### src/rtl/gpio_pkg.sv
// ---------------------------------------------------------------------------
// gpio_pkg
// Shared definitions for the GPIO input sampler: default parameter values,
// pin-index width, the wait-FSM state encoding and the per-SM pin-view
// rotation helper.
// ---------------------------------------------------------------------------
package gpio_pkg;

  localparam int NUM_SM_DEF      = 4;   // state machines served
  localparam int SYNC_STAGES_DEF = 2;   // synchronizer depth, legal 2..3
  localparam int PIN_IDX_W       = 5;   // bits needed to name one of 32 pins
  localparam int NUM_PINS        = 32;

  typedef logic [PIN_IDX_W-1:0] pin_idx_t;

  typedef enum logic [1:0] {
    WAIT_IDLE  = 2'd0,
    WAIT_ARMED = 2'd1,
    WAIT_HOLD  = 2'd2
  } wait_state_e;

  // Bit i of the view is pin (i + base) mod 32; the 5-bit add wraps for free.
  function automatic logic [NUM_PINS-1:0] rotate_view(
    input logic [NUM_PINS-1:0] pins,
    input pin_idx_t            base
  );
    logic [NUM_PINS-1:0] view;
    view = '0;
    for (int i = 0; i < NUM_PINS; i++) begin
      view[i] = pins[pin_idx_t'(i) + base];
    end
    return view;
  endfunction

endpackage

### src/rtl/gpio_wait_unit.sv
// ---------------------------------------------------------------------------
// gpio_wait_unit
// One state machine's "wait for pin level" FSM.
//   clk, reset    : clock, synchronous active-high reset
//   pins_synced   : synchronized pin levels (32)
//   req           : wait request level, held high until the SM is done
//   wait_pin      : absolute pin index, captured on IDLE->ARMED
//   wait_pol      : required level, captured on IDLE->ARMED
//   done          : registered one-cycle completion pulse
// ---------------------------------------------------------------------------
module gpio_wait_unit
  import gpio_pkg::*;
(
  input  logic                clk,
  input  logic                reset,
  input  logic [NUM_PINS-1:0] pins_synced,
  input  logic                req,
  input  pin_idx_t            wait_pin,
  input  logic                wait_pol,
  output logic                done
);

  wait_state_e state_q, state_d;
  pin_idx_t    pin_q, pin_d;
  logic        pol_q, pol_d;
  logic        done_q, done_d;
  logic        match;

  // Compared against the captured selection only, so later changes on
  // wait_pin/wait_pol cannot disturb a wait in progress.
  assign match = (pins_synced[pin_q] == pol_q);

  always_comb begin
    // NOTE: every output of this block gets a default first so no path
    // leaves a value unassigned, which would infer a latch.
    state_d = state_q;
    pin_d   = pin_q;
    pol_d   = pol_q;
    done_d  = 1'b0;
    unique case (state_q)
      WAIT_IDLE: begin
        if (req) begin
          state_d = WAIT_ARMED;
          pin_d   = wait_pin;
          pol_d   = wait_pol;
        end
      end
      WAIT_ARMED: begin
        // A dropped request abandons the wait even if the pin matches now.
        if (!req) begin
          state_d = WAIT_IDLE;
        end else if (match) begin
          state_d = WAIT_HOLD;
          done_d  = 1'b1;
        end
      end
      WAIT_HOLD: begin
        // Stay here while req is held so only one done is produced.
        if (!req) state_d = WAIT_IDLE;
      end
      default: state_d = WAIT_IDLE;
    endcase
  end

  // NOTE: state registers use non-blocking assignments so every flop
  // samples its _d value from before this edge.
  always_ff @(posedge clk) begin
    if (reset) begin
      state_q <= WAIT_IDLE;
      pin_q   <= '0;
      pol_q   <= 1'b0;
      done_q  <= 1'b0;
    end else begin
      state_q <= state_d;
      pin_q   <= pin_d;
      pol_q   <= pol_d;
      done_q  <= done_d;
    end
  end

  assign done = done_q;

endmodule

### src/rtl/gpio_input_sampler.sv
// ---------------------------------------------------------------------------
// gpio_input_sampler
// Synchronizes 32 asynchronous pad inputs, offers per-SM rotated pin views,
// per-pin edge pulses and per-SM pin-level wait units.
//   clk, reset       : clock, synchronous active-high reset
//   in_gpioPins      : raw pad levels (32)
//   in_syncBypass    : per pin, 1 = single-flop path
//   in_smInBase      : packed 5-bit IN base per SM
//   in_smWaitReq     : per-SM wait request level
//   in_smWaitPin     : packed 5-bit wait pin per SM
//   in_smWaitPol     : per-SM required level
//   out_pinsSynced   : synchronized levels / CPU readback (32)
//   out_smPinsView   : packed 32-bit rotated view per SM
//   out_smWaitDone   : per-SM one-cycle done pulse
//   out_risingEdge   : per-pin rising-edge pulse (32)
//   out_fallingEdge  : per-pin falling-edge pulse (32)
// ---------------------------------------------------------------------------
module gpio_input_sampler
  import gpio_pkg::*;
#(
  parameter int NUM_SM      = NUM_SM_DEF,
  parameter int SYNC_STAGES = SYNC_STAGES_DEF   // 2..3
) (
  input  logic                           clk,
  input  logic                           reset,
  input  logic [NUM_PINS-1:0]            in_gpioPins,
  input  logic [NUM_PINS-1:0]            in_syncBypass,
  input  logic [PIN_IDX_W*NUM_SM-1:0]    in_smInBase,
  input  logic [NUM_SM-1:0]              in_smWaitReq,
  input  logic [PIN_IDX_W*NUM_SM-1:0]    in_smWaitPin,
  input  logic [NUM_SM-1:0]              in_smWaitPol,
  output logic [NUM_PINS-1:0]            out_pinsSynced,
  output logic [NUM_PINS*NUM_SM-1:0]     out_smPinsView,
  output logic [NUM_SM-1:0]              out_smWaitDone,
  output logic [NUM_PINS-1:0]            out_risingEdge,
  output logic [NUM_PINS-1:0]            out_fallingEdge
);

  localparam int                 PRIME_W    = 3;
  localparam logic [PRIME_W-1:0] PRIME_DONE = PRIME_W'(SYNC_STAGES + 1);

  logic [SYNC_STAGES-1:0][NUM_PINS-1:0] sync_q, sync_d;
  logic [NUM_PINS-1:0]                  pins_synced;
  logic [NUM_PINS-1:0]                  prev_q, prev_d;
  logic [PRIME_W-1:0]                   prime_q, prime_d;
  logic                                 primed;

  // Bypass only selects the tap; the chain keeps shifting, so switching
  // paths is immediate and needs no flush.
  assign pins_synced = (sync_q[0] & in_syncBypass)
                     | (sync_q[SYNC_STAGES-1] & ~in_syncBypass);

  // Edges are meaningless until the chain and prev register hold real
  // samples; this takes SYNC_STAGES+1 edges after reset release.
  assign primed = (prime_q == PRIME_DONE);

  always_comb begin
    sync_d[0] = in_gpioPins;
    for (int s = 1; s < SYNC_STAGES; s++) begin
      sync_d[s] = sync_q[s-1];
    end
    prev_d  = pins_synced;
    prime_d = primed ? prime_q : prime_q + 1'b1;
  end

  always_ff @(posedge clk) begin
    if (reset) begin
      // NOTE: the synchronizer array is reset on purpose: it feeds visible
      // outputs and must read 0 during reset, unlike a RAM-style storage array.
      sync_q  <= '0;
      prev_q  <= '0;
      prime_q <= '0;
    end else begin
      sync_q  <= sync_d;
      prev_q  <= prev_d;
      prime_q <= prime_d;
    end
  end

  assign out_pinsSynced  = pins_synced;
  assign out_risingEdge  = primed ? (pins_synced & ~prev_q) : '0;
  assign out_fallingEdge = primed ? (~pins_synced & prev_q) : '0;

  for (genvar n = 0; n < NUM_SM; n++) begin : g_sm
    assign out_smPinsView[NUM_PINS*n +: NUM_PINS] =
      rotate_view(pins_synced, in_smInBase[PIN_IDX_W*n +: PIN_IDX_W]);

    gpio_wait_unit u_wait (
      .clk         (clk),
      .reset       (reset),
      .pins_synced (pins_synced),
      .req         (in_smWaitReq[n]),
      .wait_pin    (in_smWaitPin[PIN_IDX_W*n +: PIN_IDX_W]),
      .wait_pol    (in_smWaitPol[n]),
      .done        (out_smWaitDone[n])
    );
  end

endmodule
### config.mk
export PLATFORM = ihp-sg13g2
export DESIGN_NAME = gpio_input_sampler
export DESIGN_NICKNAME = d
export VERILOG_FILES = /design/src/rtl/gpio_pkg.sv /design/src/rtl/gpio_wait_unit.sv /design/src/rtl/gpio_input_sampler.sv
export SDC_FILE = /design/constraint.sdc
export NUM_CORES = 1
export LEC_CHECK = 0
export ABC_CLOCK_PERIOD_IN_PS = 2130
export BUFFER_PORTS_ARGS = -buffer_cell sg13g2_buf_1
export CAP_MARGIN = 20
export CORE_MARGIN = 20
export CORE_UTILIZATION = 60
export DETAILED_ROUTE_END_ITERATION = 10
export GPL_TIMING_DRIVEN = 0
export HOLD_SLACK_MARGIN = 0.02
export PLACE_DENSITY = 0.85
export SYNTH_ARGS = -nofsm -noshare
export SYNTH_HDL_FRONTEND = slang
export SYNTH_SLANG_ARGS = --single-unit
### constraint.sdc
create_clock -name clk -period 2.13 [get_ports clk]
set_input_delay 0.213 -clock clk [delete_from_list [all_inputs] [get_ports clk]]
set_output_delay 0.213 -clock clk [all_outputs]
set_load 0.1 [all_outputs]
==> results of run 1 <==
-- cells in the final DEF, fill, tap and decap left out, types with 6 or more instances in the layout --
master,instances
a221oi_1,6
xnor2_1,50
mux4_1,132
and3_1,34
and4_1,7
a21oi_2,33
nor3_1,45
xor2_1,44
o21ai_1,21
buf_1,504
buf_8,207
inv_1,18
nand2_1,57
nor2b_2,19
buf_4,20
and2_1,21
a21oi_1,33
dfrbpq_1,134
nor2b_1,109
inv_4,28
nor2_1,79
or4_1,6
a22oi_1,29
nand2b_1,38
mux2_2,25
nand3b_1,10
nand3_1,36
tiehi,135
buf_16,78
mux2_1,380
buf_2,106
dlygate4sd3_1,37
-- kinds of logic (layout without fill, tap and decap cells) --
family          Yosys count  count (layout)  share of synthesized area
compound gates          123             123                    0.04769
mux                     537             537                     0.4285
simple gates            479             479                     0.1517
flops                   135             135                     0.2289
xor+xnor                 94              94                    0.04722
buf+inv                 259            1002                    0.09577
other cells               1             135                  0.0002512
-- area by class of cell --
type                       instances  share of cell area
buffer                           186             0.05643
clock buffer                      49             0.03615
clock inverter                     7           0.0009158
inverter                          43            0.009986
multi-input combinational       1233              0.4717
sequential                       135              0.1590
tie                              135             0.02355
timing repair buffer             717              0.2423
-- flip-flops by register name, indices dropped and copies added, names as in the netlist --
| register | flops |
|---|---|
| prev_q | 32 |
| g_sm.u_wait.pin_q | 20 |
| g_sm.u_wait.pol_q | 4 |
| sync_q | 32 |
| g_sm.u_wait.done | 4 |
| sync_d | 32 |
| g_sm.u_wait.state_q | 8 |
| prime_q | 3 |
-- repair_timing --
action	4_1_cts	5_1_grt
pin swaps	3	5
gates resized for setup	584	215
gates cloned	0	0
endpoints found under the hold margin	37	0
endpoints found under the setup margin	135	165
setup buffers	109	108
hold buffers	37	0
-- power by group through the flow --
stage	Clock (W)	Sequential, W	Combinational (W)
6_report	0.00333	0.00362	0.00613
5_1_grt	0.00340	0.00363	0.00622
4_1_cts	0.00319	0.00361	0.00531
3_5_place_dp	0	0.00363	0.00450
3_3_place_gp	0	0.00363	0.00429
2_1_floorplan	0	0.00362	0.00363
-- per-stage QoR --
stage          instances  power (W)
6_report            2505    0.01308
5_1_grt             2505    0.01325
4_1_cts             2419    0.01211
3_5_place_dp        2235   0.008138
3_3_place_gp        2083   0.007921
2_1_floorplan       1762   0.007257
-- worst reg2reg max path: cells and delay by family (launching register included) --
kind	cells	stage delay [ns]
buffers and inverters	6	0.96
DFF	1	0.24
AOI/OAI and AO/OA	1	0.08
and+or+nand+nor	5	0.79
-- worst max path at each step --
| stage | startpoint | depth (start not counted) | slack (ns) | endpoint |
|---|---|---|---|---|
| after floorplan | prime_q[0] | 5 | 0.38 | out_risingEdge[0] |
| after global placement | in_syncBypass[8] | 11 | 0.15 | out_smPinsView[13] |
| after detailed placement | in_syncBypass[1] | 13 | -0.48 | out_smPinsView[40] |
| after CTS | sync_q[36] | 12 | -0.02 | out_smPinsView[23] |
| after global routing | sync_q[54] | 10 | -0.20 | out_smPinsView[113] |
| final | sync_q[49] | 11 | -0.13 | out_smPinsView[126] |
-- per-layer routing --
metal | GRT usage | vias to the layer above | part of all wire | routed length, microns
Metal5 | 0.001975 | - | 0.014 | 1803
Metal3 | 0.2643 | 3024 | 0.35 | 45330
Metal4 | 0.08942 | 306 | 0.24 | 31700
Metal1 | - | 7731 | - | -
Metal2 | 0.4835 | 9627 | 0.39 | 51150
==> flow_metrics.tcl, run 1 <==
set metrics [dict create \
    ir_drop_uv 6438 \
    power_density_nw_per_um2 314.4 \
    worstPathMaxFanout 8 \
    antenna_found_initial 0 \
    rsz0062_at_grt "true" \
    path_delay_family "multiplexers" \
    clock_latency_ns 0.38 \
    track_usage 0.2012 \
    ant_nets 0 \
    clock.fmax_mhz 441.9 \
    io_buffers 321 \
    cp_slowest_cell "mux4_1" \
    slew_headroom 0.8070 \
    drv_fanout 1 \
    setup_viol 135 \
    worstSetupStartpointType "flip-flop" \
    ff_latch_area_sq_um 6615 \
    post-route-min-period_ns 2.263 \
    avgViaCountPerCell 8.259 \
    p_sw_w 0.004693 \
    clk_pin_slew_worst_paths_ns 0.03 \
    antenna_cells 0 \
    synth_top_area_cell "mux2_1" \
    num-fill-cells 1161 \
    ys_warn_count 1 \
    cts_tree "done" \
    violations "fanout limit, setup timing" \
    gp_congestion 0.5964 \
    hold_ws_ns 0.03165 \
    hold_class "input pin to flip-flop" \
    cts_sinks 135 \
    holdPathEnd "g_sm[0].u_wait.pin_q[3]" \
    intPower_w 0.008389 \
    worst_slack_ns -0.1330 \
    syn_area_sq_um 28890 \
    cp-end-kind "output pin" \
    ys_seq_elements 135 \
    worst_pin_slew_ns 0.4838 \
    final_nets 2614 \
    first_pass_iters 5 \
    cts_buffer_depth 3 \
    p_leak_nw 894.8 \
    netlist.area_leader.share 0.2537 \
    seq_power_share 0.277 \
    multi_input_area_sq_um 19620 \
    r2r_setup_slack_ns -0.05 \
    die_w_microns 259.4 \
    hold_path_depth 3 \
    hpwl_mm 71.20 \
    hold_viol 0 \
    cp_num_buf_inv 5 \
    design_area_sq_um 41610 \
    drv_slew 0 \
    swShare 0.3587 \
    status "complete, but fails checks" \
    rr_endpoint "g_sm[3].u_wait.done" \
    synthTopCellsByArea "mux2_1 25%, dfrbpq_1 23%, mux4_1 17%, nor2b_1 3.9%, xnor2_1 2.5%" \
    skew_ns 0.01313 \
    synth_cell_types 39 \
    reg2reg_from "g_sm[3].u_wait.pin_q[2]" \
    post-place-ws_ns -0.4770 \
    crit_top_cell "mux2_1" \
    ys.flop_type "dfrbpq_1" \
    cts.htree.levels 5 \
    final_core_util 0.8823 \
    yosysMostFrequentCell "mux2_1" \
    crit_type "flip-flop to output pin" \
    drtIter0Drc 3202 \
    grt_pass1_wl_mm 151.7 \
    yosys-top-cells-count "404 x mux2_1, 135 x dfrbpq_1, 132 x mux4_1, 123 x nor2b_1, 83 x buf_1" \
    crit_required_ns 1.92 \
    grt_start_max_net_pins 17 \
    num_vias 20688 \
    die-area_sq_um 67310 \
    syn_to_final_growth_pct 44.00 \
    io_pins 342 \
    max-cap-violations 0 \
    syn_area_per_cell_sq_um 17.75 \
    worstHoldStart "in_smWaitPin[3]" \
    synth-seq-area-share 0.2289 \
    wl_mm 130.0 \
    core_sq_um 47160 \
    clkPwrFrac 0.254 \
    worstPathArrival_ns 2.05 \
    clock-root-buffer "buf_8" \
    grt.overflow.total 0 \
    rows 57 \
    finalCritPeriodShare 1.062 \
    cts_inserted_buffers 49 \
    cp_slowest_stage_delay_ns 0.24 \
    setup_tns_ns -8.744 \
    grt_pass1_vias 17547 \
    p_comb_frac 0.469 \
    placed_area_sq_um 33300 \
    reg2reg_depth 12 \
    drive_above_1_share 0.2100 \
    taps 0 \
    die_h_microns 259.4 \
    crit_path_cell_trace "nor2b_2 -> a21oi_2 -> inv_4 -> buf_16 -> buf_8 -> buf_16 -> mux4_1 -> mux2_1 -> mux2_1 -> mux2_1 -> buf_8" \
    wire_per_inst_microns 51.89 \
    drc_errors 0 \
    netlist_instances 1628 \
    start_util 0.6127 \
]
Power figures use the tool's default switching activity.
==> run 2: changes to the inputs <==
Settings changed: ABC_CLOCK_PERIOD_IN_PS 2130 to 2280, PLACE_DENSITY 0.85 to 0.83, SYNTH_HIERARCHICAL from default to 1.
Clock period 2.13 ns to 2.28 ns, I/O delays scaled along.
==> run 2 against run 1 <==
Net effect: the flow still finishes with violations (fanout limit, setup timing); combinational power decreased by 4.2%; clock power shrank 8.7%; synthesized area grew 15%; clock skew up 0.0075 ns; worst setup slack gained 0.049 ns; die area is 13% higher; sequential power decreased by 6.4%; critical endpoint is now out_smPinsView[81].
==> flow_metrics.tcl, run 2 <==
set metrics [dict create \
    status "complete, but fails checks" \
    violations "fanout limit, setup timing" \
    drtIter0Drc 2127 \
    netlist_instances 1932 \
    grt_pass1_vias 17989 \
    io_buffers 322 \
    netlist.area_leader.share 0.1988 \
    skew_ns 0.02067 \
    synth-seq-area-share 0.1988 \
    antenna_found_initial 0 \
    crit_path_cell_trace "buf_16 -> buf_1 -> and2_2 -> buf_8 -> xnor2_1 -> buf_8 -> buf_16 -> buf_1 -> nor3_2 -> nor4_2 -> mux2_1 -> buf_4" \
    cp_slowest_cell "buf_1" \
    antenna_cells 0 \
    worst_pin_slew_ns 0.4653 \
    worstPathArrival_ns 2.14 \
    clock.fmax_mhz 423.0 \
    cp-end-kind "output pin" \
    cts_inserted_buffers 49 \
    slew_headroom 0.8144 \
    ys.flop_type "dfrbpq_1" \
    grtUsagemetal2 0.4281 \
    syn_area_per_cell_sq_um 17.22 \
    ir_drop_uv 13410 \
    ant_nets 0 \
    power_density_nw_per_um2 287.2 \
    drc_errors 0 \
    syn_to_final_growth_pct 28.78 \
    final_cells 2703 \
    hold_class "input pin to flip-flop" \
    post-place-ws_ns -0.5278 \
    yosys-top-cells-count "408 x nor2_1, 219 x mux2_1, 150 x mux4_1, 139 x nor3_1, 135 x dfrbpq_1" \
    worstPathMaxFanout 8 \
    synthTopCellsByArea "dfrbpq_1 20%, mux4_1 17%, mux2_1 12%, nor2_1 8.9%, nor4_2 7.2%" \
    metal4_usage 0.04603 \
    syn_area_sq_um 33270 \
    drv_fanout 1 \
    track_usage 0.1753 \
    final_common_cell "nor2_1" \
    cts_buffer_depth 3 \
    wire_per_inst_microns 40.53 \
    r2r_setup_slack_ns 0.45 \
    die_w_microns 275.5 \
    final_nets 2812 \
    start_util 0.6135 \
    crit_type "input pin to output pin" \
    setup_viol 7 \
    cp_slowest_stage_delay_ns 0.29 \
    clock_latency_ns 0.38 \
    wl_mm 109.6 \
    gp_congestion 0.6105 \
    clock-root-buffer "buf_8" \
    taps 0 \
    num_vias 19627 \
    worstSetupStartpointType "input pin" \
    grt_start_max_net_pins 17 \
    drive_above_1_share 0.2564 \
    drv_slew 0 \
    grt.overflow.total 0 \
    cp_num_buf_inv 7 \
    io_pins 342 \
    die_h_microns 275.5 \
    avgViaCountPerCell 7.261 \
    grt_pass1_wl_mm 150.6 \
    max-cap-violations 0 \
    die-area_sq_um 75890 \
    hpwl_mm 79.21 \
    worst_slack_ns -0.08419 \
    hold_viol 0 \
    post-route-min-period_ns 2.364 \
    path_delay_family "buffers and inverters" \
    crit_required_ns 2.05 \
    grt-busiest-layer "Metal2" \
    yosysMostFrequentCell "nor2_1" \
    ys_seq_elements 135 \
    metal3_usage 0.2486 \
    synth_cell_types 38 \
    ys_warn_count 7 \
    rows 61 \
    place_inst 2581 \
    cts.htree.levels 5 \
    clk_pin_slew_worst_paths_ns 0.02 \
    cts_sinks 135 \
    finalCritPeriodShare 1.037 \
    core_sq_um 54230 \
    synth_top_area_cell "dfrbpq_1" \
    cts_tree "done" \
    final_cell_mix "406 x nor2_1, 325 x buf_1, 213 x buf_8" \
    first_pass_iters 5 \
    p_leak_nw 1192 \
]
run 2: path summary, 6_finish.rpt:
| check | start | end | depth (start not counted) |
|---|---|---|---|
| setup / recovery | in_smInBase[10] | out_smPinsView[81] | 12 |
| hold / removal | in_smWaitPin[10] | g_sm[2].u_wait/pin_q[0] | 3 |
| setup reg to reg | sync_d[60] | g_sm[2].u_wait/done | 11 |
| hold reg to reg | sync_d[47] | sync_q[47] | 1 |
run 2: routing by layer:
layer / share of wire / wire length [microns] / vias to the layer above
Metal5: 0.012 / 1342 / -
Metal4: 0.15 / 16740 / 150
Metal3: 0.39 / 42670 / 1929
Metal2: 0.45 / 48800 / 9109
Metal1: - / - / 8439
run 2: what timing repair did:
item,4_1_cts,5_1_grt
hold buffers,52,0
resized for setup,404,139
setup endpoints to repair,164,134
pin swaps,5,24
setup buffers,4,16
endpoints found under the hold margin,52,0
run 2: metrics by stage:
step,setup TNS [ns],total power [W],area (sq um),hold WS (ns),utilization
2_1_floorplan,0,0.007377,34220,0.2568,-
3_3_place_gp,0,0.008132,36550,0.2585,0.6740
3_5_place_dp,-34.55,0.008367,37980,0.2664,0.7004
4_1_cts,0,0.01188,41880,0.02235,0.7722
5_1_grt,-1.273,0.01259,42850,0.03462,0.7901
6_report,-0.2298,0.01231,42850,0.05036,0.7901
run 2: cell families after synthesis:
| family | after synthesis | share of synthesized area |
|---|---|---|
| compound gates | 72 | 0.01990 |
| xor+xnor | 71 | 0.03097 |
| buf+inv | 313 | 0.1602 |
| flops | 135 | 0.1988 |
| mux | 403 | 0.3116 |
| other cells | 5 | 0.001091 |
| simple gates | 933 | 0.2775 |
run 2: cell type report:
cell class	count	area [sq um]
clock buffers	49	1504
tie cells	135	979.8
clock inverters	7	38.10
flip-flops and latches	135	6619
multi-input cells	1479	21350
fillers	1913	11380
plain buffers	234	4884
inverters	79	444.5
repair buffers	585	7027
run 2: worst min-delay path, cell delays in order:
cell and delay (ns):
buf_1 0.05, nand2_1 0.04, a21oi_1 0.06
run 2: report_power, final:
group          switching [W]  total [W]  internal, W
Sequential         0.0000543    0.00339      0.00334
Combinational        0.00353    0.00587      0.00234
Clock               0.000950    0.00304      0.00209
Total                0.00454     0.0123      0.00777
